--- src/rtl/instr_fetch_unit.sv ---
// Instruction fetch sequencer: holds the PC, drives the instruction memory
// address, and captures each 32-bit fetched word into a registered instruction.
// The decoder receives that instruction through a valid/ready handshake.
//
// Latency: mem_ar is the PC register itself. The word is captured on the edge
// that samples mem_data. After reset release, the first instruction is valid
// two edges later: one IDLE settle edge, then the capture edge.
// Backpressure: while ir_valid is high and ir_ready is low, ir, ir_pc and pc
// all hold. A new word is captured only when the IR slot is empty or is being
// consumed in the same cycle.
//
// Ports:
//   Clk, Reset          rising-edge clock; synchronous active-high reset
//   mem_ar  [15:0]      halfword address to instruction memory (== pc)
//   mem_data[31:0]      {H[ar+1], H[ar]} returned combinationally
//   ir, ir_pc, ir_valid instruction word, its address, and its valid flag
//   ir_ready            the decoder takes ir this cycle
//   redirect_en/_pc     load a new PC (bit 0 is forced to zero); top priority
//   halted              high while stopped on HALT_WORD
//   fetch_count         completed handshakes, only when FETCH_PERF_EN is defined
//   stall_count         backpressured cycles, only when FETCH_PERF_EN is defined
//
// Optional build macro: FETCH_PERF_EN. When it is undefined, the two counter
// ports remain and are tied to zero.

module instr_fetch_unit #(
  parameter logic [15:0] RESET_PC  = 16'h0000,
  parameter logic [31:0] HALT_WORD = 32'h0000_0000
) (
  input  logic        Clk,
  input  logic        Reset,
  output logic [15:0] mem_ar,
  input  logic [31:0] mem_data,
  output logic [31:0] ir,
  output logic [15:0] ir_pc,
  output logic        ir_valid,
  input  logic        ir_ready,
  input  logic        redirect_en,
  input  logic [15:0] redirect_pc,
  output logic        halted,
  output logic [15:0] fetch_count,
  output logic [15:0] stall_count
);

  typedef enum logic [1:0] {
    IDLE  = 2'd0,
    FETCH = 2'd1,
    HALT  = 2'd2
  } state_t;

  // The instruction word and the address it came from always move together.
  typedef struct packed {
    logic [31:0] word;
    logic [15:0] pc;
  } fetch_rec_t;

  state_t     state, state_nxt;
  logic [15:0] pc, pc_nxt;
  fetch_rec_t ir_q, ir_nxt;
  logic       ir_valid_q, ir_valid_nxt;
  logic       halted_q, halted_nxt;

  logic       handshake;
  logic       capture;
  logic       is_halt_word;

  // A transfer completes whenever valid meets ready, even in a redirect cycle.
  assign handshake    = ir_valid_q && ir_ready;
  assign capture      = (state == FETCH) && !redirect_en && (!ir_valid_q || ir_ready);
  assign is_halt_word = (mem_data == HALT_WORD);

  // ---------------------------------------------------------------------------
  // State register
  // ---------------------------------------------------------------------------
  always_ff @(posedge Clk) begin
    if (Reset) begin
      state      <= IDLE;
      pc         <= RESET_PC;
      ir_q       <= '0;
      ir_valid_q <= 1'b0;
      halted_q   <= 1'b0;
    end else begin
      state      <= state_nxt;
      pc         <= pc_nxt;
      ir_q       <= ir_nxt;
      ir_valid_q <= ir_valid_nxt;
      halted_q   <= halted_nxt;
    end
  end

  // ---------------------------------------------------------------------------
  // Next-state logic
  // ---------------------------------------------------------------------------
  always_comb begin
    state_nxt    = state;
    pc_nxt       = pc;
    ir_nxt       = ir_q;
    ir_valid_nxt = ir_valid_q;
    halted_nxt   = halted_q;

    if (redirect_en) begin
      // Masking with 16'hFFFE keeps the halfword address even. A pending
      // instruction is dropped; if it was handed over this cycle, the handshake
      // already consumed it.
      pc_nxt       = redirect_pc & 16'hFFFE;
      ir_valid_nxt = 1'b0;
      halted_nxt   = 1'b0;
      state_nxt    = FETCH;
    end else begin
      // Retiring the current instruction. A capture below overrides this.
      if (handshake) begin
        ir_valid_nxt = 1'b0;
      end

      unique case (state)
        IDLE: begin
          // One settle cycle after the reset load of the PC; nothing is sampled.
          state_nxt = FETCH;
        end

        FETCH: begin
          if (capture) begin
            if (is_halt_word) begin
              // The halt word is never presented. ir and ir_pc keep the last
              // real instruction.
              ir_valid_nxt = 1'b0;
              halted_nxt   = 1'b1;
              state_nxt    = HALT;
            end else begin
              ir_nxt.word  = mem_data;
              ir_nxt.pc    = pc;
              ir_valid_nxt = 1'b1;
              pc_nxt       = pc + 16'd2;  // wraps modulo 2^16
            end
          end
        end

        HALT: begin
          // Sticky: only a redirect (above) or Reset leaves this state.
          state_nxt = HALT;
        end

        default: begin
          state_nxt = IDLE;
        end
      endcase
    end
  end

  assign mem_ar   = pc;
  assign ir       = ir_q.word;
  assign ir_pc    = ir_q.pc;
  assign ir_valid = ir_valid_q;
  assign halted   = halted_q;

  // ---------------------------------------------------------------------------
  // Optional performance counters
  // ---------------------------------------------------------------------------
`ifdef FETCH_PERF_EN
  logic        stall;
  logic [15:0] fetch_cnt_q;
  logic [15:0] stall_cnt_q;

  assign stall = ir_valid_q && !ir_ready;

  always_ff @(posedge Clk) begin
    if (Reset) begin
      fetch_cnt_q <= '0;
      stall_cnt_q <= '0;
    end else begin
      if (handshake) fetch_cnt_q <= fetch_cnt_q + 16'd1;
      if (stall)     stall_cnt_q <= stall_cnt_q + 16'd1;
    end
  end

  assign fetch_count = fetch_cnt_q;
  assign stall_count = stall_cnt_q;
`else
  assign fetch_count = '0;
  assign stall_count = '0;
`endif

endmodule

--- config.mk ---
export PLATFORM = asap7
export DESIGN_NAME = instr_fetch_unit
export DESIGN_NICKNAME = d
export VERILOG_FILES = /design/src/rtl/instr_fetch_unit.sv
export SDC_FILE = /design/constraint.sdc
export NUM_CORES = 1
export LEC_CHECK = 0
export BUFFER_PORTS_ARGS = -buffer_cell BUFx4_ASAP7_75t_R
export CAP_MARGIN = 30
export CORE_MARGIN = 2
export CORE_UTILIZATION = 51
export CORNER = WC
export DETAILED_ROUTE_END_ITERATION = 6
export PLACE_DENSITY = 0.85
export SYNTH_ARGS = -nofsm -noshare
export SYNTH_HDL_FRONTEND = slang
export SYNTH_SLANG_ARGS = --single-unit
export TNS_END_PERCENT = 10
--- constraint.sdc ---
# times in ps, capacitances in fF
create_clock -name Clk -period 500 [get_ports Clk]
set_clock_uncertainty 15 [all_clocks]
set_input_delay 25 -clock Clk [delete_from_list [all_inputs] [get_ports Clk]]
set_output_delay 25 -clock Clk [all_outputs]
set_load 0.5 [all_outputs]
==> flow_metrics.env, run 1 <==
export IMPL_start_kind="register"
export IMPL_drt_m2_wl_um=460
export IMPL_crit_required_ps=557
export IMPL_clk_latency_ps=96
export IMPL_postRouteWirelength_um=1320
export IMPL_fmax_mhz=2120
export IMPL_slew_headroom_pct=34.3
export IMPL_cts_root_buf="BUFx2"
export IMPL_ys_seq_area_share_pct=36.9
export IMPL_status="complete, no violations"
export IMPL_core_um2=97.6
export IMPL_fillCellCount=510
export IMPL_critPathBufInv=0
export IMPL_syn_avg_cell_area_um2=0.117
export IMPL_cp_max_fo=4
export IMPL_syn_to_final_growth_pct=30.7
export IMPL_rr_endpoint="mem_ar[15]"
export IMPL_slew_viol_final=0
export IMPL_setup_violations_final=0
export IMPL_overflow=0
export IMPL_switchingPower_uw=77.5
export IMPL_place_area_um2=60.1
export IMPL_hp_class="in -> reg"
export IMPL_syn_instance_count=446
export IMPL_nets=658
export IMPL_detail_route_antenna_nets=0
export IMPL_htree_num_levels=3
export IMPL_p_clk_share_pct=28.6
export IMPL_reg2reg_depth=6
export IMPL_grt_max_degree=47
export IMPL_max_cap_viol_count=0
export IMPL_io_pins=150
export IMPL_reg2reg_slack_ps=29
export IMPL_n_antenna_cell=0
export IMPL_seqPwrFrac_pct=47.9
export IMPL_drt_iter0_drc=95
export IMPL_syn_cell_area_um2=52.2
export IMPL_cp_num_cells=6
export IMPL_initial_core_util_pct=53.5
export IMPL_wl_per_cell_um=1.93
export IMPL_power_density_mw_per_mm2=4210
export IMPL_drive_gt1_share_pct=51.6
export IMPL_critical_path_max_stage_delay_ps=107
export IMPL_clk_path_buf_depth=2
export IMPL_fin_crit_ps=471
export IMPL_vias_per_cell=6.17
export IMPL_path_clk_slew_ps=60
export IMPL_die_x_um=14.1
export IMPL_power_uw=287
export IMPL_drc=0
export IMPL_finalHoldViolCount=0
export IMPL_comb_power_share_pct=23.5
export IMPL_cts_sinks=66
export IMPL_final_area_um2=68.3
export IMPL_reg2reg_from="mem_ar[1]"
export IMPL_critPathKind="reg -> reg"
export IMPL_end_kind="register"
export IMPL_critPathArrivalTime_ps=528
export IMPL_crit_end="mem_ar[15]"
export IMPL_gp_congestion=0.567
export IMPL_row_count=36
export IMPL_ys_ff_latch=66
export IMPL_portBuffers=114
export IMPL_grt_pass1_vias=4213
export IMPL_worst_pin_slew_ps=210
export IMPL_startpoint="mem_ar[1]"
export IMPL_intPower_uw=209
export IMPL_switching_share_pct=27.0
export IMPL_path_delay_family="simple AND/OR/NAND/NOR gates"
export IMPL_cts_buffers_inserted=9
export IMPL_vias=4217
export IMPL_final_core_util_pct=69.9
export IMPL_min_period_over_period_pct=94.2
export IMPL_dr_wl_m3_um=630
export IMPL_ys_types=29
export IMPL_grt_pass1_wl_um=2070
export IMPL_path_cells="OR5x1 -> OR5x1 -> OR2x2 -> XNOR2x2 -> AND2x2 -> OA21x2"
export IMPL_grt_use_total_pct=7.99
export IMPL_die_height_um=14.1
export IMPL_dpl_hpwl_um=991
export IMPL_cp_slowest_cell="DFFHQNx1"
export IMPL_cts_tree="done"
export IMPL_cpMostUsedCell="OR5x1"
export IMPL_peakVddDrop_v=0.00174
export IMPL_leakage_uw=0.905
export IMPL_rsz0062_at_grt="no"
export IMPL_ys_warn_count=1
export IMPL_post_cts_setup_buffers=0
export IMPL_wl_m4_um=136
export IMPL_fin_tns_setup_ps=0
export IMPL_die_area_um2=199
export IMPL_dr_pass1_iters=4
==> synth_stat cells <==
library cell / number / share of area [%]
AND2x2: 8 / 1.3
AND3x1: 10 / 1.7
AND4x1: 3 / 0.59
AND5x1: 3 / 0.67
AO21x1: 3 / 0.50
AO21x2: 1 / 0.20
AO221x1: 1 / 0.28
AO22x1: 3 / 0.75
AO32x1: 8 / 1.8
AOI21x1: 5 / 1.1
BUFx12f: 4 / 2.0
BUFx2: 68 / 9.5
BUFx3: 33 / 5.5
BUFx6f: 1 / 0.28
DFFHQNx1: 66 / 37
INVx1: 70 / 5.9
NAND2x1: 55 / 9.2
NOR2x1: 10 / 1.7
NOR3x2: 1 / 0.56
OA211x2: 49 / 11
OA21x2: 9 / 1.8
OA31x2: 1 / 0.42
OAI21x1: 1 / 0.22
OR2x2: 5 / 0.84
OR3x1: 12 / 2.0
OR4x1: 6 / 1.2
OR5x1: 7 / 1.6
TIELOx1: 1 / 0.084
XNOR2x2: 2 / 0.61
==> cells by family (layout without fill, tap and decap cells) <==
logic type | count (synthesis) | after routing | share of synthesized area, %
AO/OA/AOI/OAI | 81 | 81 | 18.0
flip-flops | 66 | 66 | 36.9
other | 1 | 34 | 0.0838
XOR/XNOR | 2 | 2 | 0.614
buffers and inverters | 176 | 308 | 23.2
AND/OR/NAND/NOR | 120 | 120 | 21.3
==> through the flow <==
stage	worst slack (ps)	cells	hold slack [ps]
final	29.2	683	9.19
after global routing	18.1	683	0.183
after CTS	34.9	681	0.520
after detailed placement	11.6	577	48.6
after global placement	18.0	577	46.0
after floorplan	50.2	479	1.32
==> timing repair <==
action | 4_1_cts | 5_1_grt
hold buffers | 88 | 2
hold endpoints to repair | 52 | 2
resized for setup | 0 | 0
==> power by group through the flow <==
stage	clock [µW]	combinational, µW	sequential, µW
after detailed placement	0	57.9	142
after global placement	0	56.9	142
after CTS	83.5	67.1	137
after global routing	87.2	71.4	138
after floorplan	0	42.7	142
final	82.2	67.5	137
==> cell type report <==
class | instances | area [µm²] | share of cell area (%)
well taps | 72 | 2.10 | 3.08
inverters | 70 | 3.08 | 4.51
repair buffers | 222 | 19.9 | 29.2
multi-input cells | 203 | 20.8 | 30.5
clock inverters | 5 | 0.423 | 0.619
flip-flops and latches | 66 | 19.2 | 28.2
clock buffers | 11 | 1.17 | 1.71
tie cells | 34 | 1.49 | 2.18
==> flip-flops by register name, indices dropped and copies added, names as in the netlist <==
name	cells
halted	1
ir	32
ir_pc	15
ir_valid	1
mem_ar	15
state	2
==> worst register-to-register path, stage delays in order (launching register included) <==
cell and delay, ps:
DFFHQNx1 107, OR5x1 89, OR5x1 90, OR2x2 47
XNOR2x2 44, AND2x2 27, OA21x2 31
==> per-layer routing <==
metal | track usage, % | share of wire (%) | vias up
M4 | 3.12 | 10 | 99
M2 | 15.9 | 35 | 2137
M6 | 0 | 0 | 0
M7 | 0 | 0 | -
M1 | - | - | 1672
M3 | 16.4 | 48 | 309
M5 | 3.46 | 7.0 | 0
==> cell usage in the layout (no fill, tap or decap), types with 4 or more instances in the layout <==
cell type  netlist  layout
AND2x2           8       8
OA211x2         49      49
OR5x1            7       7
AND3x1          10      10
AOI21x1          5       5
NOR2x1          10      10
NAND2x1         55      55
TIELOx1          1      34
BUFx6f           1       5
OR3x1           12      12
OA21x2           9       9
AO32x1           8       8
OR2x2            5       5
BUFx4            0     114
BUFx3           33       4
INVx1           70      69
OR4x1            6       6
BUFx2           68     109
DFFHQNx1        66      66
==> worst min path at each step <==
stage,start,slack (ps),cells past startpoint,to
detailed placement,Reset,49,2,ir_pc[1]
global route,redirect_pc[13],0.2,4,mem_ar[13]
global placement,Reset,46,2,ir_pc[1]
finish,redirect_pc[13],9,4,mem_ar[13]
CTS,redirect_pc[14],0.5,4,mem_ar[14]
floorplan,Reset,1,1,ir_pc[1]
(Power assumes the default switching activity.)
==> run 2: changes to the inputs <==
--- a/config.mk
+++ b/config.mk
@@ -5,13 +5,15 @@
 export SDC_FILE = /design/constraint.sdc
 export NUM_CORES = 1
 export LEC_CHECK = 0
+export ABC_CLOCK_PERIOD_IN_PS = 602
 export BUFFER_PORTS_ARGS = -buffer_cell BUFx4_ASAP7_75t_R
 export CAP_MARGIN = 30
+export CORE_ASPECT_RATIO = 0.75
 export CORE_MARGIN = 2
-export CORE_UTILIZATION = 51
+export CORE_UTILIZATION = 54
 export CORNER = WC
 export DETAILED_ROUTE_END_ITERATION = 6
-export PLACE_DENSITY = 0.85
+export PLACE_DENSITY = 0.89
 export SYNTH_ARGS = -nofsm -noshare
 export SYNTH_HDL_FRONTEND = slang
 export SYNTH_SLANG_ARGS = --single-unit
==> constraint.sdc (replaced) <==
# times in ps, capacitances in fF
create_clock -name Clk -period 602 [get_ports Clk]
set_clock_uncertainty 15 [all_clocks]
set_input_delay 30.1 -clock Clk [delete_from_list [all_inputs] [get_ports Clk]]
set_output_delay 30.1 -clock Clk [all_outputs]
set_load 0.5 [all_outputs]
==> flow_metrics.env, run 2 (same netlist as run 1, synthesis figures left out) <==
export IMPL_crit_required_ps=660
export IMPL_reg2reg_from="ir_valid"
export IMPL_grt_max_degree=57
export IMPL_fin_tns_setup_ps=0
export IMPL_core_um2=91.4
export IMPL_nets=607
export IMPL_postRouteWirelength_um=1300
export IMPL_final_common_cell="BUFx4"
export IMPL_dpl_hpwl_um=971
export IMPL_intPower_uw=190
export IMPL_die_area_um2=192
export IMPL_end_kind="register"
export IMPL_cp_max_fo=14
export IMPL_setup_violations_final=0
export IMPL_dr_wl_m3_um=582
export IMPL_switchingPower_uw=61.1
export IMPL_cts_root_buf="BUFx4"
export IMPL_io_pins=150
export IMPL_fmax_mhz=2000
export IMPL_reg2reg_depth=7
export IMPL_rr_endpoint="mem_ar[10]"
export IMPL_largest_reg_flops=32
export IMPL_clk_latency_ps=92
export IMPL_seqPwrFrac_pct=45.7
export IMPL_grt_pass1_wl_um=1960
export IMPL_critPathArrivalTime_ps=558
export IMPL_wl_m4_um=162
export IMPL_power_density_mw_per_mm2=3910
export IMPL_comb_power_share_pct=20.2
export IMPL_portBuffers=114
export IMPL_cts_sinks=66
export IMPL_gp_congestion=0.571
export IMPL_grt_use_total_pct=8.19
export IMPL_place_area_um2=58.8
export IMPL_crit_end="mem_ar[10]"
export IMPL_startpoint="ir_valid"
export IMPL_hp_class="in -> reg"
export IMPL_dr_pass1_iters=4
export IMPL_reg2reg_slack_ps=102
export IMPL_syn_to_final_growth_pct=23.6
export IMPL_slew_viol_final=0
export IMPL_switching_share_pct=24.2
export IMPL_vias_per_cell=6.42
export IMPL_drive_gt1_share_pct=47.1
export IMPL_path_clk_slew_ps=33
export IMPL_grt_pass1_vias=3823
export IMPL_final_area_um2=64.6
export IMPL_rsz0062_at_grt="no"
export IMPL_drt_iter0_drc=130
export IMPL_cts_buffers_inserted=9
export IMPL_critPathKind="reg -> reg"
export IMPL_die_x_um=15.4
export IMPL_max_cap_viol_count=0
export IMPL_vias=3982
export IMPL_overflow=0
export IMPL_status="complete, no violations"
export IMPL_leakage_uw=0.862
export IMPL_n_antenna_cell=0
export IMPL_row_count=30
export IMPL_clk_path_buf_depth=2
export IMPL_wl_per_cell_um=2.09
export IMPL_peakVddDrop_v=0.00210
export IMPL_cts_tree="done"
export IMPL_layout_common_cells="123 x BUFx4, 69 x INVx1, 66 x DFFHQNx1"
export IMPL_min_period_over_period_pct=83.0
export IMPL_htree_num_levels=3
export IMPL_drt_m2_wl_um=462
export IMPL_die_height_um=12.5
export IMPL_start_kind="register"
export IMPL_fin_crit_ps=500
export IMPL_worst_pin_slew_ps=257
export IMPL_final_core_util_pct=70.6
export IMPL_drc=0
export IMPL_initial_core_util_pct=57.1
export IMPL_finalHoldViolCount=0
export IMPL_detail_route_antenna_nets=0
export IMPL_slew_headroom_pct=19.8
export IMPL_p_clk_share_pct=34.1
run 2: cell count changes in the layout (fill, tap and decap cells not counted):
cell | before | now
BUFx10 | 0 | 2
BUFx2 | 109 | 54
BUFx3 | 4 | 0
BUFx4 | 114 | 123
BUFx4f | 0 | 1
BUFx6f | 5 | 4
INVx3 | 3 | 2
INVx5 | 2 | 0
run 2: area by class of cell:
class	count	area (µm²)
tie cells	34	1.49
inverters	70	3.08
fillers	482	26.8
repair buffers	171	16.1
multi-input cells	203	20.8
flip-flops and latches	66	19.2
clock buffers	14	1.95
well taps	60	1.75
clock inverters	2	0.146
run 2: power by group through the flow:
| stage | Clock (µW) | Sequential (µW) | Combinational, µW |
|---|---|---|---|
| global route | 90.3 | 116 | 53.9 |
| CTS | 86.9 | 115 | 50.6 |
| finish | 86.1 | 115 | 51.0 |
| floorplan | 0 | 118 | 35.6 |
| global placement | 0 | 119 | 45.7 |
| detailed placement | 0 | 119 | 46.2 |
run 2: per-stage QoR:
stage	worst slack, ps	hold slack (ps)	power, µW	instances
finish	102	8.85	252	620
global route	86.6	2.27	260	620
CTS	105	0.302	253	617
detailed placement	66.4	50.7	165	553
global placement	69.6	50.6	164	553
floorplan	152	6.42	154	479
run 2: worst min-delay path by stage:
stage / startpoint / cells past startpoint / to
final: mem_data[20] / 3 / ir[20]
after detailed placement: Reset / 2 / ir_pc[1]
after global placement: Reset / 2 / ir_pc[1]
after CTS: redirect_pc[5] / 3 / mem_ar[5]
after global routing: mem_data[26] / 3 / ir[26]
after floorplan: Reset / 1 / ir_pc[1]
run 2: per-layer routing:
| metal | part of all wire (%) | track usage [%] |
|---|---|---|
| M7 | 0 | 0 |
| M6 | 0 | 0 |
| M5 | 6.9 | 3.51 |
| M4 | 12 | 4.31 |
| M3 | 45 | 15.6 |
| M2 | 36 | 16.8 |
run 2: repair_timing:
item | CTS | global route
setup endpoints to repair | 0 | 0
endpoints found under the hold margin | 46 | 3
hold buffers | 48 | 3
setup buffers | 0 | 0
gates resized for setup | 0 | 0
run 2: worst max-delay path: stages (launching register included):
cell and delay (ps):
DFFHQNx1 87, NOR2x1 30, OR3x1 56, OR2x2 46
AOI21x1 93, BUFx6f 66, AND3x1 43, OA31x2 42
